## src/rtl/nyakuo_pkg.sv

```systemverilog
// Shared types and encodings for the nyakuo core's memory path.
// Load/store op codes are {store, funct3}.
package nyakuo_pkg;

    localparam logic [2:0] F3_B  = 3'b000;
    localparam logic [2:0] F3_H  = 3'b001;
    localparam logic [2:0] F3_W  = 3'b010;
    localparam logic [2:0] F3_BU = 3'b100;
    localparam logic [2:0] F3_HU = 3'b101;

    typedef enum logic [3:0] {
        OP_LB  = {1'b0, F3_B},
        OP_LH  = {1'b0, F3_H},
        OP_LW  = {1'b0, F3_W},
        OP_LBU = {1'b0, F3_BU},
        OP_LHU = {1'b0, F3_HU},
        OP_SB  = {1'b1, F3_B},
        OP_SH  = {1'b1, F3_H},
        OP_SW  = {1'b1, F3_W}
    } mem_op_t;

    typedef enum logic [1:0] {
        IDLE,
        REQ,
        WAIT_R,
        RESP
    } lsu_state_t;

    function automatic logic op_is_legal(input logic [3:0] op);
        case (op)
            OP_LB, OP_LH, OP_LW, OP_LBU, OP_LHU,
            OP_SB, OP_SH, OP_SW: return 1'b1;
            default:             return 1'b0;
        endcase
    endfunction

    function automatic logic op_is_store(input logic [3:0] op);
        return op[3];
    endfunction

endpackage

```

## src/rtl/nyakuo_lsu_align.sv

```systemverilog
// Byte-lane steering for loads and stores: strobes, replicated store data,
// extended load data and the size-vs-address misalignment flag.
module nyakuo_lsu_align
    import nyakuo_pkg::*;
#(
    parameter int XLEN = 32
) (
    input  logic [3:0]      op,
    input  logic [1:0]      addr_lo,
    input  logic [XLEN-1:0] wdata,
    input  logic [XLEN-1:0] rdata,
    output logic [3:0]      wstrb,
    output logic [XLEN-1:0] wdata_lanes,
    output logic [XLEN-1:0] rdata_ext,
    output logic            misaligned
);

    logic [7:0]  rbyte;
    logic [15:0] rhalf;

    always_comb begin
        // NOTE: every output gets a default before the case so no latch is inferred.
        rbyte       = 8'h00;
        rhalf       = addr_lo[1] ? rdata[31:16] : rdata[15:0];
        wstrb       = 4'b0000;
        wdata_lanes = '0;
        rdata_ext   = '0;
        misaligned  = 1'b0;

        case (addr_lo)
            2'd0:    rbyte = rdata[7:0];
            2'd1:    rbyte = rdata[15:8];
            2'd2:    rbyte = rdata[23:16];
            default: rbyte = rdata[31:24];
        endcase

        case (op)
            OP_LB:  rdata_ext = {{(XLEN-8){rbyte[7]}}, rbyte};
            OP_LBU: rdata_ext = {{(XLEN-8){1'b0}}, rbyte};
            OP_LH: begin
                misaligned = addr_lo[0];
                rdata_ext  = {{(XLEN-16){rhalf[15]}}, rhalf};
            end
            OP_LHU: begin
                misaligned = addr_lo[0];
                rdata_ext  = {{(XLEN-16){1'b0}}, rhalf};
            end
            OP_LW: begin
                misaligned = |addr_lo;
                rdata_ext  = rdata;
            end
            OP_SB: begin
                wstrb       = 4'b0001 << addr_lo;
                wdata_lanes = {4{wdata[7:0]}};
            end
            OP_SH: begin
                misaligned  = addr_lo[0];
                wstrb       = 4'b0011 << {addr_lo[1], 1'b0};
                wdata_lanes = {2{wdata[15:0]}};
            end
            OP_SW: begin
                misaligned  = |addr_lo;
                wstrb       = 4'b1111;
                wdata_lanes = wdata;
            end
            default: ;
        endcase
    end

endmodule

```

## src/rtl/nyakuo_lsu.sv

```systemverilog
// Load/store unit: accepts one decoded memory op at a time, runs a single
// data-bus transaction (or faults early) and returns a one-cycle response.
module nyakuo_lsu
    import nyakuo_pkg::*;
#(
    parameter int XLEN   = 32,
    parameter int ADDR_W = 32
) (
    input  logic              clk,
    input  logic              rst,
    input  logic              req_valid,
    output logic              req_ready,
    input  logic [3:0]        req_op,
    input  logic [ADDR_W-1:0] req_addr,
    input  logic [XLEN-1:0]   req_wdata,
    input  logic [4:0]        req_rd,
    output logic              resp_valid,
    output logic [XLEN-1:0]   resp_rdata,
    output logic [4:0]        resp_rd,
    output logic              resp_misaligned,
    output logic              resp_illegal,
    output logic              dmem_req,
    output logic              dmem_we,
    output logic [ADDR_W-1:0] dmem_addr,
    output logic [3:0]        dmem_wstrb,
    output logic [XLEN-1:0]   dmem_wdata,
    input  logic              dmem_gnt,
    input  logic              dmem_rvalid,
    input  logic [XLEN-1:0]   dmem_rdata
);

    lsu_state_t        state, state_next;

    logic [3:0]        op_q;
    logic [ADDR_W-1:0] addr_q;
    logic [XLEN-1:0]   wdata_q;
    logic [4:0]        rd_q;

    logic [XLEN-1:0]   resp_rdata_q;
    logic [4:0]        resp_rd_q;
    logic              resp_mis_q;
    logic              resp_ill_q;

    logic [3:0]        al_op;
    logic [1:0]        al_addr;
    logic [XLEN-1:0]   al_wdata_in;
    logic [3:0]        al_wstrb;
    logic [XLEN-1:0]   al_wdata;
    logic [XLEN-1:0]   al_rdata;
    logic              al_mis;

    logic              accept;
    logic              req_legal;

    // In IDLE the aligner checks the incoming request; afterwards it works on the latched op.
    assign al_op       = (state == IDLE) ? req_op         : op_q;
    assign al_addr     = (state == IDLE) ? req_addr[1:0]  : addr_q[1:0];
    assign al_wdata_in = (state == IDLE) ? req_wdata      : wdata_q;

    assign accept    = (state == IDLE) && req_valid;
    assign req_legal = op_is_legal(req_op);

    nyakuo_lsu_align #(
        .XLEN (XLEN)
    ) u_align (
        .op          (al_op),
        .addr_lo     (al_addr),
        .wdata       (al_wdata_in),
        .rdata       (dmem_rdata),
        .wstrb       (al_wstrb),
        .wdata_lanes (al_wdata),
        .rdata_ext   (al_rdata),
        .misaligned  (al_mis)
    );

    // NOTE: sequential state uses non-blocking assignments so every flop samples pre-edge values.
    always_ff @(posedge clk) begin
        if (rst) state <= IDLE;
        else     state <= state_next;
    end

    always_comb begin
        state_next      = state;
        req_ready       = 1'b0;
        dmem_req        = 1'b0;
        dmem_we         = 1'b0;
        dmem_addr       = '0;
        dmem_wstrb      = 4'b0000;
        dmem_wdata      = '0;
        resp_valid      = 1'b0;
        resp_rdata      = '0;
        resp_rd         = '0;
        resp_misaligned = 1'b0;
        resp_illegal    = 1'b0;

        case (state)
            IDLE: begin
                req_ready = 1'b1;
                if (req_valid) begin
                    if (!req_legal || al_mis) state_next = RESP;
                    else                      state_next = REQ;
                end
            end
            REQ: begin
                dmem_req   = 1'b1;
                dmem_we    = op_is_store(op_q);
                dmem_addr  = {addr_q[ADDR_W-1:2], 2'b00};
                dmem_wstrb = al_wstrb;
                dmem_wdata = op_is_store(op_q) ? al_wdata : '0;
                if (dmem_gnt) state_next = op_is_store(op_q) ? RESP : WAIT_R;
            end
            WAIT_R: begin
                if (dmem_rvalid) state_next = RESP;
            end
            RESP: begin
                resp_valid      = 1'b1;
                resp_rdata      = resp_rdata_q;
                resp_rd         = resp_rd_q;
                resp_misaligned = resp_mis_q;
                resp_illegal    = resp_ill_q;
                state_next      = IDLE;
            end
            default: state_next = IDLE;
        endcase
    end

    // Response fields are cleared at accept so stores and faults report rdata/rd of zero.
    always_ff @(posedge clk) begin
        if (rst) begin
            op_q         <= '0;
            addr_q       <= '0;
            wdata_q      <= '0;
            rd_q         <= '0;
            resp_rdata_q <= '0;
            resp_rd_q    <= '0;
            resp_mis_q   <= 1'b0;
            resp_ill_q   <= 1'b0;
        end else begin
            if (accept) begin
                op_q         <= req_op;
                addr_q       <= req_addr;
                wdata_q      <= req_wdata;
                rd_q         <= req_rd;
                resp_rdata_q <= '0;
                resp_rd_q    <= '0;
                resp_mis_q   <= req_legal && al_mis;
                resp_ill_q   <= !req_legal;
            end
            if (state == WAIT_R && dmem_rvalid) begin
                resp_rdata_q <= al_rdata;
                resp_rd_q    <= rd_q;
            end
        end
    end

endmodule

```

## config.mk

```make
export PLATFORM = asap7
export DESIGN_NAME = nyakuo_lsu
export DESIGN_NICKNAME = d
export VERILOG_FILES = /design/src/rtl/nyakuo_pkg.sv /design/src/rtl/nyakuo_lsu_align.sv /design/src/rtl/nyakuo_lsu.sv
export SDC_FILE = /design/constraint.sdc
export NUM_CORES = 1
export LEC_CHECK = 0
export BUFFER_PORTS_ARGS = -buffer_cell BUFx3_ASAP7_75t_R
export CAP_MARGIN = 20
export CORE_ASPECT_RATIO = 1.4
export CORE_UTILIZATION = 30
export CORNER = BC
export DETAILED_ROUTE_END_ITERATION = 7
export GPL_ROUTABILITY_DRIVEN = 1
export PLACE_DENSITY = 0.63
export SLEW_MARGIN = 30
export SYNTH_ARGS = -nofsm -noshare
export SYNTH_HDL_FRONTEND = slang
export SYNTH_SLANG_ARGS = --single-unit
```

## constraint.sdc

```tcl
# times in ps, capacitances in fF
create_clock -name clk -period 210 [get_ports clk]
set_input_delay 10.5 -clock clk [delete_from_list [all_inputs] [get_ports clk]]
set_output_delay 10.5 -clock clk [all_outputs]
set_load 1 [all_outputs]
```

==> out/results.ini, run 1 <==
[timing]
fmax_mhz=3540
timing.final.crit_share_pct=134
hold_viol_final=0
fin_skew_ps=4.00
grt_setup_unrepaired=true
fin_crit_ps=282
setup_ws_ps=-72.4
max_slew_margin_pct=70.6
worst_pin_slew_ps=94.2
setup_viol=140
setup_tns_ps=-4586
fin_hold_ws_ps=2.69
slew_viol_final=0

[yosys]
synth.avg_cell_area_um2=0.128
synth_cell_types=36
netlist_top_cells_area=DFFHQNx1, OA211x2, NAND2x1, NOR2x1, OA21x2
synth_ff_type=DFFHQNx1
ys_ff_latch=114
netlist_area_um2=97.2
synth_warnings=1
async_reset_ff_share_pct=0
synthCells=760
yosys.area.top_type=DFFHQNx1
netlist.area_leader.share_pct=34.2
yosysSeqAreaShare_pct=34.2

[critical_path]
regToRegEndpoint=resp_rdata_q[13]$_SDFFE_PP0P_
slowest_stage=DFFHQNx1
cp.depth=9
critPathCaptureType=output port
crit_start=state[0]$_SDFFE_PP0P_
arrival_ps=272
cp-start-kind=flop
rr_startpoint=state[1]$_SDFFE_PP0P_
path_cells=NAND2x2 > BUFx6f > OR3x1 > BUFx3 > AOI21x1 > OA21x2 > BUFx6f > OA21x2 > BUFx3
reg2reg_depth=10
critPathKind=reg2out
max_stage_delay_ps=45
path_max_fanout=19
cp-endpoint=dmem_wdata[15]
crit_family=buffers and inverters
cp.required_ps=200
cp_num_buf_inv=4
r2r_slack_ps=-30

[place]
place_hpwl_um=2060
dpl_cell_area_um2=122
dp_slack_ps=-17.5
place.gp.congestion=0.547
io_buffers=218

[die]
dieArea_um2=401
start_util_pct=30.4
core_um2=320
io_pins=221
die_x_um=17.2
std_cell_rows=78
die_h_um=23.3

[routing]
route.m3.wl_um=1670
drc=0
wl_m4_um=263
drtPass1Iterations=4
route.antenna.remaining_nets=0
viasPerCell=6.51
avgRoutedWirePerCell_um=2.11
dr_total_vias=9685
dr.first_iter.drc_count=126
wirelength_um=3140
drt-m2-wl_um=1050

[clock_tree]
clockBufferDepth=2
cts_made_buffers=17
clock-root-buffer=BUFx4
clk_latency_ps=63
cts.sinks=114
htreeDepth=4
clk_pin_slew_ps=12
cts_tree=done

[grt]
grt_pass1_vias=9073
grt-ovfl-total=0
grt_pass1_wl_um=4660
grt_max_degree=54
grt_use_total_pct=9.13

[layout]
fin_area_um2=160
area_delta_synth_final_pct=64.0
antenna_cells=0
nets=1432
layout_common_cells=BUFx2, BUFx3, DFFHQNx1, NAND2x1, OA211x2
n_fill_cell=1466
drive_gt1_share_pct=67.1
mostFrequentLayoutCell=BUFx2

[power]
power_leakage_nw=114
power_density_mw_per_mm2=22900
ir_worst_vdd_mv=7.70

[hold_path]
holdPathStages=6
hold_path.class=in2reg

[status]
status=finished with violations
violations=setup timing

[flow_run]
maxCapViolations=0

==> metrics by stage <==
stage | std cells | utilization [%] | total power, W
floorplan | 761 | - | 0.00205
global placement | 1123 | 38.2 | 0.00231
detailed placement | 1123 | 38.2 | 0.00231
CTS | 1411 | 47.5 | 0.00359
global route | 1488 | 49.9 | 0.00377
finish | 1488 | 49.9 | 0.00366
==> sequential cells by signal, summed over array words and instances, names as in the netlist <==
| name | flops |
|---|---|
| addr_q | 32 |
| resp_rdata_q | 32 |
| resp_ill_q | 1 |
| state | 2 |
| resp_rd_q | 5 |
| resp_mis_q | 1 |
| rd_q | 5 |
| wdata_q | 32 |
| op_q | 4 |
==> Yosys cell counts, drive strengths merged (2+ instances only) <==
library cell,instances
AO222,7
AO22,16
OAI21,2
OA21,49
AOI211,16
AO21,31
OR3,5
OAI22,21
OR2,13
AND2,42
BUF,74
AND3,34
AO32,8
AND4,3
NAND2,119
NOR2,63
NOR3,2
OA211,90
AO221,9
INV,31
DFFHQN,114
AOI21,3
==> cells by family (layout without fill, tap and decap cells) <==
kind of cell           count (synthesis)  after routing  share of synthesized area [%]
buffers and inverters                105            675                           7.89
and+or+nand+nor                      283            283                           25.8
other                                  1              2                         0.0450
DFF                                  114            114                           34.2
AOI/OAI and AO/OA                    257            258                           32.1
==> how the worst min path moves through the flow <==
stage / from / endpoint / slack (ps)
after floorplan: req_op[0] / resp_ill_q$_SDFFE_PP0P_ / 17
after global placement: rst / state[0]$_SDFFE_PP0P_ / 25
after detailed placement: rst / state[0]$_SDFFE_PP0P_ / 25
after CTS: req_addr[0] / addr_q[0]$_SDFFE_PP0P_ / -31
after global routing: req_addr[28] / addr_q[28]$_SDFFE_PP0P_ / 0.1
final: dmem_rdata[22] / resp_rdata_q[22]$_SDFFE_PP0P_ / 3
==> cell type report <==
| class | instances | area [um2] | share of cell area (%) |
|---|---|---|---|
| clock buffers | 28 | 5.23 | 3.28 |
| clock inverters | 1 | 0.0729 | 0.0457 |
| inverters | 31 | 1.50 | 0.942 |
| multi-input cells | 541 | 60.1 | 37.7 |
| flip-flops and latches | 114 | 33.2 | 20.8 |
| well taps | 156 | 4.55 | 2.85 |
| tie cells | 2 | 0.0875 | 0.0548 |
| repair buffers | 615 | 54.7 | 34.3 |
==> routing by layer <==
metal | up-vias | global-route usage (%) | part of all wire (%)
M1 | 3820 | - | -
M2 | 5147 | 18.0 | 34
M3 | 584 | 20.1 | 53
M4 | 134 | 2.85 | 8.4
M5 | 0 | 3.23 | 4.7
M6 | 0 | 0 | 0
M7 | - | 0 | 0
==> where the power goes <==
group | switching [W] | total, W | internal (W)
Sequential | 0.0000801 | 0.00105 | 0.000967
Combinational | 0.000730 | 0.00158 | 0.000853
Clock | 0.000348 | 0.00103 | 0.000681
==> repair_timing <==
action | in CTS | in global routing
endpoints found under the setup margin | 133 | 162
setup buffers | 12 | 8
hold endpoints to repair | 108 | 43
hold buffers | 236 | 72
pin swaps | 47 | 6
resized for setup | 102 | 41
gates cloned | 11 | 1
==> worst register-to-register path, delay by kind of cell (launching register included) <==
kind | cells | stage delay [ps]
flip-flops | 1 | 43
AND/OR/NAND/NOR | 2 | 48
buffers and inverters | 4 | 56
AO/OA/AOI/OAI | 4 | 88
Note: power is estimated with default switching activity, not from simulation.
==> inputs of run 2 (changes only) <==
Settings changed: CORE_UTILIZATION 30 to 49, PLACE_DENSITY 0.63 to 0.88.
==> run 2 against run 1 <==
- the flow still finishes with violations (setup timing)
- fmax down 3.0%
- via count is 20% higher
- sequential share of layout area down 1.1 points
==> out/results.ini, run 2 (same netlist as run 1, synthesis figures left out) <==
[timing]
fin_hold_ws_ps=1.34  ; was 2.69 ps
timing.final.crit_share_pct=139  ; was 134%
hold_viol_final=0  ; unchanged
worst_pin_slew_ps=80.3  ; was 94.2 ps
setup_ws_ps=-81.1  ; was -72.4 ps
fmax_mhz=3440  ; was 3540 MHz
setup_tns_ps=-8663  ; was -4586 ps
setup_viol=213  ; was 140
slew_viol_final=0  ; unchanged
max_slew_margin_pct=74.9  ; was 70.6%
fin_skew_ps=4.16  ; was 4.00 ps
grt_setup_unrepaired=true  ; unchanged
fin_crit_ps=291  ; was 282 ps

[power]
power_leakage_nw=125  ; was 114 nW
p_seq_share_pct=25.5  ; was 28.6%
p_int_w=0.00281  ; was 0.00250 W
power_density_mw_per_mm2=24800  ; was 22900 mW/mm2
switching_power_w=0.00135  ; was 0.00116 W
netSwitchingFraction_pct=32.5  ; was 31.6%
ir_worst_vdd_mv=9.08  ; was 7.70 mV
pwr-share-clk_pct=29.0  ; was 28.1%
combPwrFrac_pct=45.5  ; was 43.3%

[critical_path]
cp.required_ps=200  ; about the same
critPathCaptureType=output port  ; unchanged
crit_family=buffers and inverters  ; unchanged
path_cells=NAND2x2 > BUFx6f > NAND2x2 > BUFx3 > AOI22x1 > BUFx6f > AND3x1 > AO21x1 > OA21x2 > BUFx3  ; was NAND2x2 > BUFx6f > OR3x1 > BUFx3 > AOI21x1 > OA21x2 > BUFx6f > OA21x2 > BUFx3
slowest_stage=DFFHQNx1  ; unchanged
r2r_slack_ps=-61  ; was -30 ps
reg2reg_depth=15  ; was 10
path_max_fanout=8  ; was 19
max_stage_delay_ps=46  ; was 45 ps
critPathKind=reg2out  ; unchanged
arrival_ps=281  ; was 272 ps
cp_num_buf_inv=4  ; unchanged
regToRegEndpoint=wdata_q[1]$_SDFFE_PP0P_  ; was resp_rdata_q[13]$_SDFFE_PP0P_
cp-start-kind=flop  ; unchanged
rr_startpoint=state[1]$_SDFFE_PP0P_  ; unchanged

[layout]
layout_common_cells=BUFx2, BUFx3, DFFHQNx1, NAND2x1, OA211x2  ; unchanged
n_fill_cell=541  ; was 1466
reg_top3=addr_q (32), resp_rdata_q (32), wdata_q (32)  ; unchanged
area_delta_synth_final_pct=72.9  ; was 64.0%
nets=1481  ; was 1432
multi_input_area_um2=60.8  ; was 60.1 um2
antenna_cells=0  ; unchanged
final-seq-area_um2=33.2  ; unchanged
mostFrequentLayoutCell=BUFx2  ; unchanged
drive_gt1_share_pct=69.1  ; was 67.1%

[place]
place.gp.congestion=0.564  ; was 0.547
io_buffers=218  ; unchanged
place_hpwl_um=1890  ; was 2060 um

[hold_path]
holdCritStartpoint=dmem_rdata[11]  ; was dmem_rdata[22]
hold_path.class=in2reg  ; unchanged
hold_end=resp_rdata_q[11]$_SDFFE_PP0P_  ; was resp_rdata_q[22]$_SDFFE_PP0P_
holdPathStages=5  ; was 6

[routing]
avgRoutedWirePerCell_um=2.85  ; was 2.11 um
dr.first_iter.drc_count=339  ; was 126
drtPass1Iterations=7  ; was 4
wirelength_um=4290  ; was 3140 um
drc=0  ; unchanged
dr_total_vias=11600  ; was 9685
viasPerCell=7.69  ; was 6.51
route.antenna.remaining_nets=0  ; unchanged

[die]
dieArea_um2=260  ; was 401 um2
die_x_um=13.9  ; was 17.2 um
std_cell_rows=61  ; was 78
core_um2=196  ; was 320 um2
die_h_um=18.7  ; was 23.3 um
start_util_pct=49.7  ; was 30.4%
io_pins=221  ; unchanged

[clock_tree]
clockBufferDepth=2  ; unchanged
cts_tree=done  ; unchanged
cts.sinks=114  ; unchanged
clk_pin_slew_ps=12  ; about the same
clk_latency_ps=62  ; was 63 ps
htreeDepth=4  ; unchanged
cts_made_buffers=17  ; unchanged
clock-root-buffer=BUFx4  ; unchanged

[status]
status=finished with violations  ; unchanged
violations=setup timing  ; unchanged

[grt]
grt_pass1_wl_um=4880  ; was 4660 um
grt-ovfl-total=0  ; unchanged
grt_pass1_vias=9716  ; was 9073
grt_use_total_pct=14.7  ; was 9.13%
grt_max_degree=41  ; was 54

[flow_run]
maxCapViolations=0  ; unchanged

## run 2: cell types whose count changed in the layout (fill, tap and decap cells not counted), moves of 3 or more
cell / change
AND3x4: +3
BUFx12f: +11
AND2x2: +5
AND2x4: -6
AND3x1: -3
BUFx2: -16
NAND2x1: -6
NAND2x2: +7
BUFx3: +27
BUFx6f: +23
## run 2: area by class of cell
| cell class | instances | area share, % |
|---|---|---|
| Tap cell | 122 | 2.12 |
| Multi-Input combinational cell | 542 | 36.1 |
| Clock inverter | 3 | 0.130 |
| Clock buffer | 28 | 3.59 |
| Tie cell | 2 | 0.0520 |
| Inverter | 31 | 0.885 |
| Timing Repair Buffer | 663 | 37.3 |
| Sequential cell | 114 | 19.8 |
## run 2: stage by stage
step	setup slack (ps)	instance area, um2	total power, W	cells	util [%]
after floorplan	-16.4	98.1	0.00205	761	-
after global placement	-13.8	121	0.00229	1090	61.6
after detailed placement	-17.8	121	0.00230	1090	61.6
after CTS	-68.6	151	0.00373	1377	77.3
after global routing	-86.5	168	0.00421	1505	85.9
final	-81.1	168	0.00417	1505	85.9
## run 2: worst max path at each step
stage / cells past startpoint / start / slack [ps] / endpoint
floorplan: 10 / state[0]$_SDFFE_PP0P_ / -16 / resp_rdata_q[12]$_SDFFE_PP0P_
global placement: 8 / state[1]$_SDFFE_PP0P_ / -14 / resp_rdata_q[17]$_SDFFE_PP0P_
detailed placement: 8 / state[1]$_SDFFE_PP0P_ / -18 / resp_rdata_q[18]$_SDFFE_PP0P_
CTS: 9 / state[0]$_SDFFE_PP0P_ / -69 / dmem_wdata[29]
global route: 10 / state[1]$_SDFFE_PP0P_ / -87 / dmem_wdata[28]
finish: 10 / state[1]$_SDFFE_PP0P_ / -81 / dmem_wdata[28]
## run 2: what timing repair did
action                                  CTS  global route
endpoints found under the setup margin  140           194
resized for setup                       111           130
hold endpoints to repair                108            98
pin swaps                                17            24
cloned                                   14            15
setup buffers                            12            48
hold buffers                            230           113
## run 2: metal layers
layer | track usage [%] | vias to the layer above | wire [um] | part of all wire (%)
M6 | 0 | 6 | 1 | 0.023
M5 | 6.83 | 8 | 311 | 7.3
M4 | 3.99 | 302 | 498 | 12
M2 | 26.8 | 5986 | 1100 | 26
M1 | - | 3920 | - | -
M7 | 0 | - | 6 | 0.14
M3 | 33.8 | 1352 | 2370 | 55
## run 2: worst reg2reg max path: cells and delay by family, from the launching register on
kind | cells | stage delay (ps)
AO/OA/AOI/OAI | 1 | 26
buffers and inverters | 11 | 148
flip-flops | 1 | 46
AND/OR/NAND/NOR | 3 | 45
## run 2: power groups by stage
stage / sequential [W] / clock [W] / combinational [W]
final: 0.00106 / 0.00121 / 0.00190
after global routing: 0.00106 / 0.00123 / 0.00192
after CTS: 0.00105 / 0.00118 / 0.00150
after detailed placement: 0.00107 / 0 / 0.00123
after global placement: 0.00107 / 0 / 0.00122
after floorplan: 0.00106 / 0 / 0.000986
==> inputs of run 3 (changes only) <==
Settings changed: CELL_PAD_IN_SITES_DETAIL_PLACEMENT set to 1, CELL_PAD_IN_SITES_GLOBAL_PLACEMENT set to 1, CORE_UTILIZATION 49 to 37, CTS_CLUSTER_DIAMETER set to 8, PLACE_DENSITY 0.88 to 0.87.
==> run 3 against run 2 <==
- the run still ends with setup timing unresolved
- register-to-register slack improved by 17 ps
- sequential share of layout area rose by 0.47 points
- clock power grew 7%
- hold slack gained 2.1 ps
- global-route usage is 1.3 points lower
- via count decreased by 7.8%
- clock skew grew 1.4 ps
==> out/results.ini, run 3 (same netlist as run 1, synthesis figures left out) <==
[die]
core_um2=258  ; was 196 um2
start_util_pct=37.7  ; was 49.7%
die_x_um=15.7  ; was 13.9 um
io_pins=221  ; unchanged
dieArea_um2=333  ; was 260 um2
std_cell_rows=70  ; was 61
die_h_um=21.2  ; was 18.7 um

[timing]
setup_ws_ps=-80.7  ; was -81.1 ps
slew_viol_final=0  ; unchanged
fin_crit_ps=291  ; about the same
hold_viol_final=0  ; unchanged
fin_skew_ps=5.56  ; was 4.16 ps
grt_setup_unrepaired=true  ; unchanged
max_slew_margin_pct=71.7  ; was 74.9%
fin_hold_ws_ps=3.41  ; was 1.34 ps
fmax_mhz=3440  ; about the same
timing.final.crit_share_pct=138  ; was 139%
setup_viol=206  ; was 213
worst_pin_slew_ps=90.5  ; was 80.3 ps

[flow_run]
maxCapViolations=0  ; unchanged

[critical_path]
cp.required_ps=200  ; about the same
reg2reg_depth=12  ; was 15
regToRegEndpoint=resp_rdata_q[8]$_SDFFE_PP0P_  ; was wdata_q[1]$_SDFFE_PP0P_
path_cells=NAND2x2 > BUFx6f > BUFx10 > NAND2x2 > OA21x2 > AND3x1 > AO21x1 > OA21x2 > BUFx3  ; was NAND2x2 > BUFx6f > NAND2x2 > BUFx3 > AOI22x1 > BUFx6f > AND3x1 > AO21x1 > OA21x2 > BUFx3
critPathCaptureType=output port  ; unchanged
r2r_slack_ps=-44  ; was -61 ps
slowest_stage=DFFHQNx1  ; unchanged
arrival_ps=280  ; was 281 ps
path_max_fanout=24  ; was 8
cp-start-kind=flop  ; unchanged
critPathKind=reg2out  ; unchanged
max_stage_delay_ps=46  ; about the same
rr_startpoint=state[0]$_SDFFE_PP0P_  ; was state[1]$_SDFFE_PP0P_

[place]
place.gp.congestion=0.570  ; was 0.564
place_hpwl_um=2140  ; was 1890 um
io_buffers=218  ; unchanged
dpl_cell_area_um2=121  ; about the same

[routing]
wirelength_um=4270  ; was 4290 um
dr_total_vias=10700  ; was 11600
route.antenna.remaining_nets=0  ; unchanged
dr.first_iter.drc_count=251  ; was 339
avgRoutedWirePerCell_um=2.86  ; was 2.85 um
viasPerCell=7.15  ; was 7.69
drc=0  ; unchanged
drtPass1Iterations=4  ; was 7

[clock_tree]
clock-root-buffer=BUFx4  ; unchanged
cts_tree=done  ; unchanged
clk_latency_ps=64  ; was 62 ps
cts.sinks=114  ; unchanged
htreeDepth=4  ; unchanged
cts_made_buffers=17  ; unchanged
clockBufferDepth=2  ; unchanged
clk_pin_slew_ps=12  ; about the same

[grt]
grt_use_total_pct=13.4  ; was 14.7%
grt_pass1_vias=9879  ; was 9716
grt-ovfl-total=0  ; unchanged
grt_pass1_wl_um=5580  ; was 4880 um
grt_max_degree=45  ; was 41

[layout]
reg_top3=addr_q (32), resp_rdata_q (32), wdata_q (32)  ; unchanged
fin_area_um2=164  ; was 168 um2
layout_common_cells=BUFx2, BUFx3, DFFHQNx1, NAND2x1, OA211x2  ; unchanged
drive_gt1_share_pct=68.6  ; was 69.1%
nets=1449  ; was 1481
area_delta_synth_final_pct=68.8  ; was 72.9%
n_fill_cell=1981  ; was 541
antenna_cells=0  ; unchanged
mostFrequentLayoutCell=BUFx2  ; unchanged

[hold_path]
hold_end=resp_rdata_q[15]$_SDFFE_PP0P_  ; was resp_rdata_q[11]$_SDFFE_PP0P_
holdCritStartpoint=dmem_rdata[15]  ; was dmem_rdata[11]
hold_path.class=in2reg  ; unchanged
holdPathStages=4  ; was 5

[status]
violations=setup timing  ; unchanged
status=finished with violations  ; unchanged

[power]
ir_worst_vdd_mv=10.3  ; was 9.08 mV
total_power_w=0.00409  ; was 0.00417 W
power_density_mw_per_mm2=24900  ; was 24800 mW/mm2
power_leakage_nw=120  ; was 125 nW

[run 3: cell types whose count changed in the layout (fill, tap and decap cells not counted), moves of 3 or more]
cell     delta
AO22x1      -5
BUFx2       +7
AO22x2      +5
BUFx4f      +4
NAND2x2     -3
BUFx6f     -26
BUFx3      -17
[run 3: area by class of cell]
| type | instances | area, um2 | share of cell area [%] |
|---|---|---|---|
| Clock buffer | 27 | 6.40 | 3.90 |
| Tap cell | 140 | 4.08 | 2.49 |
| Inverter | 31 | 1.49 | 0.906 |
| Sequential cell | 114 | 33.2 | 20.2 |
| Clock inverter | 5 | 0.437 | 0.266 |
| Timing Repair Buffer | 632 | 58.0 | 35.3 |
| Tie cell | 2 | 0.0875 | 0.0533 |
| Multi-Input combinational cell | 541 | 60.4 | 36.8 |
[run 3: power breakdown]
| group | switching (W) | leakage [nW] | internal, W |
|---|---|---|---|
| registers | 0.0000881 | 18.5 | 0.000966 |
| clock network | 0.000412 | 6.59 | 0.000888 |
| logic | 0.000812 | 94.4 | 0.000927 |
[run 3: worst max-delay path: cells and delay by family (launching register included)]
family / cells / cell delay [ps]
and+or+nand+nor: 3 / 53
buffers and inverters: 3 / 52
DFF: 1 / 46
AOI/OAI and AO/OA: 3 / 51
[run 3: per-layer routing]
layer | routed length, um | share of wire, % | vias to the layer above | global-route usage [%]
M7 | 0 | 0 | - | 0
M6 | 0 | 0 | 0 | 0
M5 | 210 | 4.9 | 2 | 4.56
M4 | 364 | 8.5 | 195 | 3.95
M3 | 2410 | 57 | 838 | 31.5
M2 | 1280 | 30 | 5779 | 24.2
M1 | - | - | 3856 | -
[run 3: worst max-delay path by stage]
stage	start	endpoint	slack, ps
final	state[1]$_SDFFE_PP0P_	dmem_wdata[31]	-81
after detailed placement	state[0]$_SDFFE_PP0P_	resp_rdata_q[30]$_SDFFE_PP0P_	-19
after CTS	state[0]$_SDFFE_PP0P_	dmem_wdata[24]	-72
after global routing	state[1]$_SDFFE_PP0P_	dmem_wdata[31]	-88
after global placement	state[1]$_SDFFE_PP0P_	resp_rdata_q[28]$_SDFFE_PP0P_	-16
after floorplan	state[0]$_SDFFE_PP0P_	resp_rdata_q[12]$_SDFFE_PP0P_	-16
[run 3: per-stage QoR]
step / std cells / utilization, % / TNS, ps / setup slack [ps]
after floorplan: 761 / - / -538 / -16.4
after global placement: 1107 / 46.8 / -791 / -15.9
after detailed placement: 1107 / 46.8 / -910 / -18.8
after CTS: 1399 / 59.2 / -4030 / -71.8
after global routing: 1492 / 63.6 / -6590 / -87.7
final: 1492 / 63.6 / -5350 / -80.7
[run 3: timing repair]
item / in CTS / in global routing
endpoints found under the setup margin: 140 / 193
setup buffers: 17 / 21
pin swaps: 29 / 35
gates cloned: 11 / 12
endpoints found under the hold margin: 108 / 66
gates resized for setup: 118 / 87
hold buffers: 234 / 67
